===== config.mk =====
export PLATFORM = ihp-sg13g2
export DESIGN_NAME = rr_grant_indexer_flat
export DESIGN_NICKNAME = d
export VERILOG_FILES = /design/src/rtl/arb_pkg.sv /design/src/rtl/rr_grant_indexer_if.sv /design/src/rtl/rr_pick8.sv /design/src/rtl/rr_grant_indexer.sv /design/src/flat_wrapper.sv
export SDC_FILE = /design/constraint.sdc
export NUM_CORES = 1
export LEC_CHECK = 0
export ABC_AREA = 1
export BUFFER_PORTS_ARGS = -buffer_cell sg13g2_buf_2
export CORE_UTILIZATION = 55
export CTS_BUF_LIST = sg13g2_buf_16
export DETAILED_ROUTE_END_ITERATION = 12
export HOLD_SLACK_MARGIN = 0.15
export PLACE_DENSITY = 0.81
export SYNTH_ARGS = -nofsm -noshare
export SYNTH_HDL_FRONTEND = slang
export SYNTH_SLANG_ARGS = --single-unit

===== constraint.sdc =====
create_clock -name clk -period 5.55 [get_ports clk]
set_clock_uncertainty 0.05 [all_clocks]
set_input_delay 1.3875 -clock clk [delete_from_list [all_inputs] [get_ports clk]]
set_output_delay 1.3875 -clock clk [all_outputs]
set_load 0.005 [all_outputs]

===== src/rtl/arb_pkg.sv =====
// Shared constants and types for the round-robin grant indexer.
package arb_pkg;

  localparam int IDX_W = 3;
  localparam int N_REQ = 2 ** IDX_W;

  typedef enum logic {
    ST_IDLE  = 1'b0,
    ST_GRANT = 1'b1
  } state_t;

  // Next requester index after idx, wrapping 7 -> 0.
  function automatic logic [IDX_W-1:0] idx_inc(input logic [IDX_W-1:0] idx);
    return idx + 1'b1;
  endfunction

endpackage


===== src/rtl/rr_grant_indexer_if.sv =====
// Request/grant bundle between requesters and the arbiter.
interface rr_grant_indexer_if;
  import arb_pkg::*;

  logic [N_REQ-1:0] req;
  logic             done;
  logic [IDX_W-1:0] grant_idx;
  logic             grant_valid;
  logic             grant_expired;

  // Requester side: drives requests and release, observes the grant.
  modport master (
    output req, done,
    input  grant_idx, grant_valid, grant_expired
  );

  // Arbiter side.
  modport slave (
    input  req, done,
    output grant_idx, grant_valid, grant_expired
  );

endinterface


===== src/rtl/rr_pick8.sv =====
// Combinational round-robin picker: rotate so ptr sits at bit 0,
// take the lowest set bit, then rotate the winning offset back.
module rr_pick8
  import arb_pkg::*;
(
  input  logic [N_REQ-1:0] req,
  input  logic [IDX_W-1:0] ptr,
  output logic [IDX_W-1:0] pick,
  output logic             any_req
);

  logic [N_REQ-1:0] rot;
  logic [IDX_W-1:0] ofs;

  // rot[gi] is the requester gi places after ptr (mod 8).
  for (genvar gi = 0; gi < N_REQ; gi++) begin : g_rot
    logic [IDX_W-1:0] src;
    assign src     = ptr + IDX_W'(gi);
    assign rot[gi] = req[src];
  end

  // Fixed-priority scan: lowest rotated position wins.
  always_comb begin
    ofs = '0;
    for (int i = N_REQ - 1; i >= 0; i--) begin
      if (rot[i]) ofs = IDX_W'(i);
    end
  end

  assign pick    = ptr + ofs;
  assign any_req = |req;

endmodule


===== src/rtl/rr_grant_indexer.sv =====
// Round-robin arbiter for 8 requesters with hold limit and registered
// grant index / valid / expired outputs.
module rr_grant_indexer
  import arb_pkg::*;
#(
  parameter int HOLD_MAX = 15,
  parameter int CNT_W    = 4
) (
  input  logic               clk,
  input  logic               rst_n,
  rr_grant_indexer_if.slave  bus
);

  state_t           state_reg, state_next;
  logic [IDX_W-1:0] ptr_reg, ptr_next;
  logic [CNT_W-1:0] hold_cnt_reg, hold_cnt_next;
  logic [IDX_W-1:0] grant_idx_reg, grant_idx_next;
  logic             grant_valid_reg, grant_valid_next;
  logic             grant_expired_reg, grant_expired_next;

  logic             rel_done, rel_drop, rel_to, rel;
  logic [IDX_W-1:0] pick_ptr, pick;
  logic             any_req;

  // Release causes for the current grant; only meaningful in GRANT.
  always_comb begin
    rel_done = bus.done;
    rel_drop = ~bus.req[grant_idx_reg];
    rel_to   = (hold_cnt_reg == CNT_W'(HOLD_MAX - 1));
    rel      = (state_reg == ST_GRANT) && (rel_done || rel_drop || rel_to);
    // On release the search must already start past the released owner.
    pick_ptr = rel ? idx_inc(grant_idx_reg) : ptr_reg;
  end

  rr_pick8 u_pick (
    .req     (bus.req),
    .ptr     (pick_ptr),
    .pick    (pick),
    .any_req (any_req)
  );

  // Next-state and next-output logic.
  always_comb begin
    state_next         = state_reg;
    ptr_next           = ptr_reg;
    hold_cnt_next      = hold_cnt_reg;
    grant_idx_next     = grant_idx_reg;
    grant_valid_next   = grant_valid_reg;
    grant_expired_next = 1'b0;
    case (state_reg)
      ST_IDLE: begin
        if (any_req) begin
          grant_idx_next   = pick;
          grant_valid_next = 1'b1;
          hold_cnt_next    = '0;
          state_next       = ST_GRANT;
        end
      end
      ST_GRANT: begin
        if (rel) begin
          ptr_next           = idx_inc(grant_idx_reg);
          // Expiry is flagged only when the limit alone ended the tenure.
          grant_expired_next = rel_to && !rel_done && !rel_drop;
          if (any_req) begin
            grant_idx_next   = pick;
            grant_valid_next = 1'b1;
            hold_cnt_next    = '0;
          end else begin
            grant_valid_next = 1'b0;
            state_next       = ST_IDLE;
          end
        end else begin
          hold_cnt_next = hold_cnt_reg + 1'b1;
        end
      end
      default: begin
        grant_valid_next = 1'b0;
        state_next       = ST_IDLE;
      end
    endcase
  end

  // State and output registers; reset drops any grant immediately.
  always_ff @(posedge clk or negedge rst_n) begin
    if (!rst_n) begin
      state_reg         <= ST_IDLE;
      ptr_reg           <= '0;
      hold_cnt_reg      <= '0;
      grant_idx_reg     <= '0;
      grant_valid_reg   <= 1'b0;
      grant_expired_reg <= 1'b0;
    end else begin
      state_reg         <= state_next;
      ptr_reg           <= ptr_next;
      hold_cnt_reg      <= hold_cnt_next;
      grant_idx_reg     <= grant_idx_next;
      grant_valid_reg   <= grant_valid_next;
      grant_expired_reg <= grant_expired_next;
    end
  end

  assign bus.grant_idx     = grant_idx_reg;
  assign bus.grant_valid   = grant_valid_reg;
  assign bus.grant_expired = grant_expired_reg;

endmodule

===== src/flat_wrapper.sv =====
// flat-port wrapper written by rule: the top's interface ports become plain ports
module rr_grant_indexer_flat import arb_pkg::*;
#(
  parameter int HOLD_MAX = 15,
  parameter int CNT_W    = 4
)
  (clk, rst_n, bus_req, bus_done, bus_grant_idx, bus_grant_valid, bus_grant_expired);
  rr_grant_indexer_if bus_i ();
  input  logic clk;
  input  logic rst_n;
  input wire logic [$bits(bus_i.req)-1:0] bus_req;
  input wire logic [$bits(bus_i.done)-1:0] bus_done;
  output wire logic [$bits(bus_i.grant_idx)-1:0] bus_grant_idx;
  output wire logic [$bits(bus_i.grant_valid)-1:0] bus_grant_valid;
  output wire logic [$bits(bus_i.grant_expired)-1:0] bus_grant_expired;
  assign bus_i.req = bus_req;
  assign bus_i.done = bus_done;
  assign bus_grant_idx = bus_i.grant_idx;
  assign bus_grant_valid = bus_i.grant_valid;
  assign bus_grant_expired = bus_i.grant_expired;
  rr_grant_indexer #(.HOLD_MAX(HOLD_MAX), .CNT_W(CNT_W)) u_core (.clk(clk), .rst_n(rst_n), .bus(bus_i));
endmodule

**Word-level counts from Yosys, hierarchy flattened**

Index checks and enable logic that the tools add are counted.

- Bits in registers: 13
- Bits in latches: 0
- Bits in writable memories: 0
- Memory bits (read-only): 0
- Bits of input ports: 11
- Output and inout bits: 5
- Word-level logic and storage cells: 79
- Memories kept: 0

- Add/subtract/negate cells: 10
- $mul: 0
- Divide/modulo/power cells: 0
- Order comparisons: 9
- Eq/ne operators: 3
- Shifts and indexed selects: 0
- Multiplexer cells: 41
- Bitwise operators: 2
- Reduce and logical (&&, ||, !) cells: 8

Operators with widths:

| operator | number |
|---|---|
| 3-bit by 4-bit < comparator with 1-bit output (second input constant) | 9 |
| 3-bit 2-to-1 mux | 11 |
| 1-bit binary-select mux with 3-bit select | 9 |
| 1-bit 2-to-1 mux | 15 |
| 3-bit adder (second input constant) | 4 |
| 4-bit 2-to-1 mux | 2 |
| 4-bit case mux with 2 select lines | 1 |
| 8-bit OR reduction | 1 |
| 3-bit by 1-bit adder with 3-bit output (second input constant) | 2 |
| 3-bit by 2-bit adder with 3-bit output (second input constant) | 2 |
| 3-bit case mux with 2 select lines | 1 |
| 4-bit by 1-bit adder with 4-bit output (second input constant) | 1 |
| 4-bit == test (second input constant) | 1 |
| 1-bit case mux with 2 select lines | 2 |
| 3-bit adder | 1 |
| 1-bit logical AND | 3 |
| 1-bit logical OR | 2 |
| 2-bit by 1-bit != test with 1-bit output (second input constant) | 1 |
| 2-bit != test (second input constant) | 1 |
| 1-bit inverter | 2 |
| 2-bit AND reduction | 1 |
| 1-bit zero test | 1 |

**Longest topological paths before layout**

Gate-level depths: netlist of the first run.

- Word-level depth: 22
- Mapped depth: 26
- Depth with buffers taken out: 25

**Hierarchy**

From an unflattened synthesis of the first run, not the netlist that was laid out.

- Cells, all modules: 210
- Area, all modules: 2494.8 um^2

Modules (own cells, without submodules):

| module | instances | cells each | area each (um^2) | seq. area each (um^2) |
|---|---|---|---|---|
| rr_grant_indexer | 1 | 92 | 1373.5 | 636.9 |
| rr_pick8 | 1 | 118 | 1121.3 | 0.0 |

**Worst setup path after synthesis of the first run**

Ideal clock, no wire load.

- Path type: input to register
- From: input bus_req[1]
- To: register u_core.grant_idx_reg[2], in the netlist u_core.bus.grant_idx[2]
- Library setup time: 0.120 ns
- Arrival time: 3.044 ns
- Data required time: 5.380 ns
- Slack: 2.337 ns
- Stages: 22
- Path buffers: 1
- Cell sequence: inv_1 nand2_1 nand3_1 a21oi_2 nand3_1 nand2_2 nand2b_1 nand2_2 buf_8 nand2_1 nand2_2 nand2_1 and2_1 o21ai_1 and2_2 nand2_2 xnor2_1 nand3_1 nand2_1 nand2_1 nand3_1 nand2_1

- Longest elaborated chain between the ends: 22
- Elaborated cells between the ends (all ways): 44
- Classes of those cells: add/sub (8); eq/ne (1); mux (30); bitwise (1); reduce/logical (4)

Ends and longest elaborated chain:

| element | line | RTL |
|---|---|---|
| from (decl) | flat_wrapper.sv:11 | `input wire logic [$bits(bus_i.req)-1:0] bus_req;` |
| 1-bit binary-select mux with 3-bit select | rr_grant_indexer.sv:28 | `rel_drop = ~bus.req[grant_idx_reg];` |
| 1-bit 2-to-1 mux (not written as such) | rr_grant_indexer.sv:28 |  |
| 1-bit inverter | rr_grant_indexer.sv:28 |  |
| 1-bit logical OR (2 in series) | rr_grant_indexer.sv:30 | `rel = (state_reg == ST_GRANT) && (rel_done \|\| rel_drop \|\| rel_to);` |
| 1-bit logical AND | rr_grant_indexer.sv:30 |  |
| 3-bit 2-to-1 mux | rr_grant_indexer.sv:32 | `pick_ptr = rel ? idx_inc(grant_idx_reg) : ptr_reg;` |
| 3-bit adder | rr_pick8.sv:18 | `assign src = ptr + IDX_W'(gi);` |
| 1-bit binary-select mux with 3-bit select | rr_pick8.sv:19 | `assign rot[gi] = req[src];` |
| 1-bit 2-to-1 mux (not written as such) | rr_pick8.sv:19 |  |
| 3-bit 2-to-1 mux (8 in series) | rr_pick8.sv:26 | `if (rot[i]) ofs = IDX_W'(i);` |
| 3-bit adder | rr_pick8.sv:30 | `assign pick = ptr + ofs;` |
| 3-bit 2-to-1 mux | rr_grant_indexer.sv:52, rr_grant_indexer.sv:64 |  |
| 3-bit 2-to-1 mux | rr_grant_indexer.sv:60 | `if (rel) begin` |
| 3-bit case mux with 2 select lines | rr_grant_indexer.sv:50 | `case (state_reg)` |
| to (signal assigned) | rr_grant_indexer.sv:96 | `grant_idx_reg <= grant_idx_next;` |
| to (decl) | rr_grant_indexer.sv:17 | `logic [IDX_W-1:0] grant_idx_reg, grant_idx_next;` |

Several ways; a longest one is shown, not always the timed one. The select of a mux whose other input is x is not followed.
A chain may end at the register's enable or synchronous reset.

**Worst setup path in the final report of the first run**

Ends and elaborated chain as after synthesis.

==> impl_metrics.toml, run 1 <==
[grt]
grt.total_usage = 0.0577
grt_overflow = 0
antenna_found_initial = 0
grt_start_max_net_pins = 9
grt_first_pass_wirelength_mm = 6.96
grt_pass1_vias = 1296

[detailed_routing]
drt_iter0_markers = 80
post_drt_wl_per_cell_um = 17.1
routedLengthmetal2_mm = 2.21
post_drt_via_cell_ratio = 5.40
totalWireLength_mm = 4.03
vias = 1274
drt_first_pass_iters = 4
route.detailed.drc = 0
metal4WireLength_um = 8
ant_nets = 0
wl_metal3_mm = 1.81

[clocking]
path_clk_slew_ps = 20
cts_root_buf = "buf_16"
postCtsSetupBuffers = 0
cts_tree = "built"
cts_max_level = 1
cts.sinks = 13
cts_made_buffers = 3
postCtsHoldBufs = 0
cts_buffer_depth = 2
clock_latency_ps = 120
ctsResizeCount = 0

[timing]
slew_viol_final = 0
drv_fanout = 0
final.period_utilization = 0.636
setup-tns-final_ps = 0
worstMarginPinSlew_ps = 278
fmax_ghz = 0.283
finalCriticalPeriod_ps = 3530
setup_viol = 0
slew-limit-headroom = 0.889
hold_violations = 0
rsz0062_at_grt = "false"

[worst_setup_path]
startpoint_type = "input port"
path_common_cell = "nand2_1"
path_cells = "buf_2, inv_1, nand2_1, nand3_1, a21oi_2, nand3_1, nand2_2, nand2_1, nand2_2, buf_1, nand2_1, nand2_1, nand2_1, and2_1, o21ai_1, and2_2, nand2_2, xnor2_1, nand3_1, nand2_1, nand2_1, nand3_1, nand2_1"
slowest_stage = "nand3_1"
cp.required_ps = 5500
rr_startpoint = "u_core.bus.grant_idx[0]"
worstSetupPathType = "in2reg"
path_delay_family = "simple AND/OR/NAND/NOR gates"
arrival_ps = 3490
path_buf_inv = 3
end_kind = "flip-flop"
crit_start = "bus_req[1]"
r2r_end = "u_core.bus.grant_idx[2]"
path_max_fanout = 8
rrSetupSlack_ps = 2900
crit_path_max_incr_delay_ps = 240
reg2reg_depth = 23

[die]
initial_core_util = 0.573
rows = 17
die_area_um2 = 10300
io_pins = 16
fp.dieW_um = 101
fp.coreArea_um2 = 4230
tapCellCount = 0
fp.dieH_um = 101

[outcome]
status = "finished clean"

[placed_design]
hpwl_mm = 3.43
io_buffers = 15
place.gp.congestion = 0.522
placed_area_um2 = 2500

[cells_and_area]
antennaDiodeCount = 0
final_nets = 248
stdcell_area_um2 = 2640
drive_gt1_frac = 0.212
area_delta_synth_final_pct = 9.15
fill_cells = 268
largest_reg_flops = 4

[synth]
synth_seq_cells = 13
yosysWarnings = 1
avgSynthCellArea_um2 = 11.3
synthesis.area_um2 = 2420
netlist_instances = 215
ys_types = 26
syn-num-nets = 226
ys_seq_area_frac = 0.263

[hold_path]
hold_depth = 1
hp-class = "reg2reg"
min_from = "u_core.hold_cnt_reg[3]"
whs_endpoint = "u_core.hold_cnt_reg[3]"

[job]
maxCapViolCount = 0
[worst register-to-register path, stage by stage (launching register included)]
cell	delay, ps
dfrbpq_1	180
buf_1	250
nand3_1	130
nand2_1	50
nor2b_1	50
a21oi_2	70
nand3_1	240
nand2_2	120
nand2_1	80
nand2_2	70
buf_1	190
nand2_1	110
nand2_1	60
nand2_1	60
and2_1	90
o21ai_1	120
and2_2	150
nand2_2	50
xnor2_1	80
nand3_1	140
nand2_1	60
nand2_1	50
nand3_1	40
nand2_1	40
[how the worst max path moves through the flow]
stage | to | slack (ps) | depth (start not counted)
after global routing | u_core.bus.grant_idx[2] | 1680 | 23
after CTS | u_core.bus.grant_idx[2] | 2070 | 23
final | u_core.bus.grant_idx[2] | 2020 | 23
after floorplan | u_core.bus.grant_idx[2] | 2340 | 22
after detailed placement | u_core.bus.grant_idx[2] | 1940 | 23
after global placement | u_core.bus.grant_idx[2] | 2000 | 25
[cell usage after synthesis, drive strengths merged]
cell type	n	area share
nand2b	7	0.026
xor2	1	0.0060
a21oi	5	0.023
xnor2	5	0.030
buf	3	0.038
and3	1	0.0052
a21o	2	0.010
nor2b	2	0.0075
nor2	9	0.028
nand4	1	0.0045
inv	31	0.078
o21ai	7	0.026
and2	4	0.016
nand3	34	0.13
nor3	2	0.0075
nand3b	1	0.0052
nor4	1	0.0045
nand2	86	0.29
dfrbpq	13	0.26
[final cells by class]
class / count / area [um^2] / area share
repair buffers: 20 / 172 / 0.0652
flip-flops and latches: 13 / 637 / 0.241
multi-input cells: 168 / 1500 / 0.569
clock inverters: 1 / 5.44 / 0.00206
inverters: 31 / 189 / 0.0714
clock buffers: 3 / 136 / 0.0515
[cell usage in the layout (no fill, tap or decap)]
cell      synthesis  routed
inv_8             1       1
nor2b_1           2       2
nand3_1          34      34
nand2_2          23      23
buf_16            1       3
nor4_1            1       1
a21o_1            2       2
a21oi_2           2       2
dfrbpq_1         13      13
buf_1             0       5
inv_2             4       4
nand2_1          63      63
nand3b_1          1       1
and3_1            1       1
o21ai_1           7       7
inv_1            26      27
nor2_1            8       8
nand2b_1          7       7
a21oi_1           3       3
nor3_1            2       2
nor2_2            1       1
xnor2_1           5       5
and2_1            3       3
xor2_1            1       1
and2_2            1       1
nand4_1           1       1
buf_2             0      15
[cell families after synthesis]
logic type | synth area share
buf+inv | 0.116
flops | 0.263
xor+xnor | 0.0360
simple gates | 0.525
compound gates | 0.0600
[per-layer routing]
metal,track usage,vias to the layer above,part of all wire
Metal5,0,-,0
Metal4,0,0,0.0020
Metal3,0.0902,2,0.45
Metal2,0.149,546,0.55
Metal1,-,726,-
[through the flow]
step | hold slack, ps | setup WS, ps | std cells | utilization
after floorplan | 222 | 2340 | 215 | -
after CTS | 249 | 2070 | 236 | 0.625
after global placement | 240 | 2000 | 232 | 0.592
after global routing | 272 | 1680 | 236 | 0.625
final | 248 | 2020 | 236 | 0.625
after detailed placement | 243 | 1940 | 232 | 0.592
Power of run 1 is left out: the tool's default activity adds up to more than one toggle a clock period on the data nets, which glitch-free logic cannot reach.
==> inputs of run 2 (changes only) <==
--- a/config.mk
+++ b/config.mk
@@ -5,7 +5,7 @@
 export SDC_FILE = /design/constraint.sdc
 export NUM_CORES = 1
 export LEC_CHECK = 0
-export ABC_AREA = 1
+export ABC_AREA = 0
 export BUFFER_PORTS_ARGS = -buffer_cell sg13g2_buf_2
 export CORE_UTILIZATION = 55
 export CTS_BUF_LIST = sg13g2_buf_16
==> constraint.sdc (replaced) <==
create_clock -name clk -period 3.7 [get_ports clk]
set_clock_uncertainty 0.05 [all_clocks]
set_input_delay 0.925 -clock clk [delete_from_list [all_inputs] [get_ports clk]]
set_output_delay 0.925 -clock clk [all_outputs]
set_load 0.005 [all_outputs]
==> run 2 against run 1 <==
  * First-iteration DRC count grew 93%
  * Clock-buffer cell count is the same
  * Global-route usage grew 0.72 points
==> impl_metrics.toml, run 2 <==
[outcome]
status = "finished clean"

[worst_setup_path]
cp.required_ps = 3640
reg2reg_depth = 14
startpoint_type = "input port"
rr_startpoint = "u_core.bus.grant_idx[0]"
r2r_end = "u_core.bus.grant_idx[1]"
end_kind = "flip-flop"
worstSetupPathType = "in2reg"
crit_start = "bus_req[3]"
rrSetupSlack_ps = 1000
arrival_ps = 3210
path_max_fanout = 8

[timing]
worstMarginPinSlew_ps = 335
hold_violations = 0
drv_fanout = 0
rsz0062_at_grt = "false"
slew-limit-headroom = 0.866
final.period_utilization = 0.885
slew_viol_final = 0
finalCriticalPeriod_ps = 3270
setup_viol = 0
fmax_ghz = 0.306
setup-tns-final_ps = 0

[synth]
ys_top_cells_by_count = "inv_1, mux4_1, o21ai_1, dfrbpq_1, mux2_1"
avgSynthCellArea_um2 = 15.7
synth_top_cell_area_share = 0.234
synth_area_leaders = "dfrbpq_1, mux4_1, mux2_1"
yosysMostFrequentCell = "inv_1"
synth_seq_cells = 13
netlist_instances = 173
synth_largest_area_cell = "dfrbpq_1"
ys_seq_area_frac = 0.234
yosysWarnings = 1
synthesis.area_um2 = 2720
syn-num-nets = 184
ys_types = 32
synth_ff_type = "dfrbpq_1"

[detailed_routing]
drt_first_pass_iters = 4
vias = 1398
route.detailed.drc = 0
ant_nets = 0
drt_iter0_markers = 154
post_drt_via_cell_ratio = 7.24
post_drt_wl_per_cell_um = 26.1
totalWireLength_mm = 5.04

[cells_and_area]
largest_reg_flops = 4
antennaDiodeCount = 0
final_common_cell = "inv_1"
drive_gt1_frac = 0.109
area_delta_synth_final_pct = 8.08
final_cell_mix = "inv_1, mux4_1, buf_2"
final_nets = 205

[clocking]
cts_made_buffers = 3
postCtsHoldBufs = 0
postCtsSetupBuffers = 0
cts_tree = "built"
ctsResizeCount = 0
clock_latency_ps = 120
cts_buffer_depth = 2
cts.sinks = 13
cts_root_buf = "buf_16"
path_clk_slew_ps = 20
cts_max_level = 1

[hold_path]
hp-class = "reg2reg"
hold_depth = 1
whs_endpoint = "u_core.hold_cnt_reg[3]"
min_from = "u_core.hold_cnt_reg[3]"

[die]
tapCellCount = 0
fp.dieH_um = 105
rows = 18
fp.coreArea_um2 = 4740
io_pins = 16
die_area_um2 = 11100
fp.dieW_um = 105
initial_core_util = 0.574

[placed_design]
io_buffers = 15
place.gp.congestion = 0.509
hpwl_mm = 4.00

[grt]
gr-usage-metal4 = 0.000444
grt_start_max_net_pins = 9
grt_pass1_vias = 1322
grt_overflow = 0
top_usage_layer = "Metal2"
grt_first_pass_wirelength_mm = 8.25
grt.total_usage = 0.0649
metal3_usage = 0.0938
antenna_found_initial = 0
grt_use_metal2 = 0.176

[job]
maxCapViolCount = 0
run 2: through the flow:
stage / std cells / hold WS, ps / area (um^2) / util / worst slack (ps)
after floorplan: 173 / 218 / 2720 / - / 836
after global placement: 189 / 232 / 2800 / 0.590 / 443
after detailed placement: 189 / 258 / 2800 / 0.590 / 325
after CTS: 193 / 269 / 2940 / 0.620 / 450
after global routing: 193 / 294 / 2940 / 0.620 / 248
final: 193 / 265 / 2940 / 0.620 / 427
run 2: cells by family after synthesis:
group	synth area share
AO/OA/AOI/OAI	0.121
XOR/XNOR	0.0320
buffers and inverters	0.0901
flip-flops	0.234
multiplexers	0.304
AND/OR/NAND/NOR	0.218
run 2: worst max-delay path by stage:
| stage | end | cells after the start |
|---|---|---|
| floorplan | u_core.bus.grant_idx[2] | 14 |
| global placement | u_core.bus.grant_idx[2] | 15 |
| detailed placement | u_core.bus.grant_idx[2] | 15 |
| CTS | u_core.bus.grant_idx[2] | 15 |
| global route | u_core.bus.grant_idx[2] | 15 |
| finish | u_core.bus.grant_idx[1] | 15 |
run 2: cell type report:
| class | count | area (um^2) |
|---|---|---|
| multi-input cells | 130 | 1840 |
| fillers | 244 | 1800 |
| flip-flops and latches | 13 | 637 |
| repair buffers | 24 | 201 |
| clock buffers | 3 | 136 |
| inverters | 22 | 122 |
| clock inverters | 1 | 5.44 |
run 2: layer usage:
layer	share of wire	wire, um
Metal4	0.050	251
Metal2	0.52	2610
Metal3	0.43	2180
Metal5	0	0
run 2: critical path: stages:
cell,delay (ps)
buf_2,100
mux2_1,130
nor3_1,200
or4_1,210
o21ai_1,90
nand3_1,80
buf_1,210
buf_1,240
mux4_1,290
mux2_1,170
nor2b_1,100
a22oi_1,140
nand2_1,110
xnor2_1,120
o21ai_1,90
Power of run 2 is left out for the same reason.
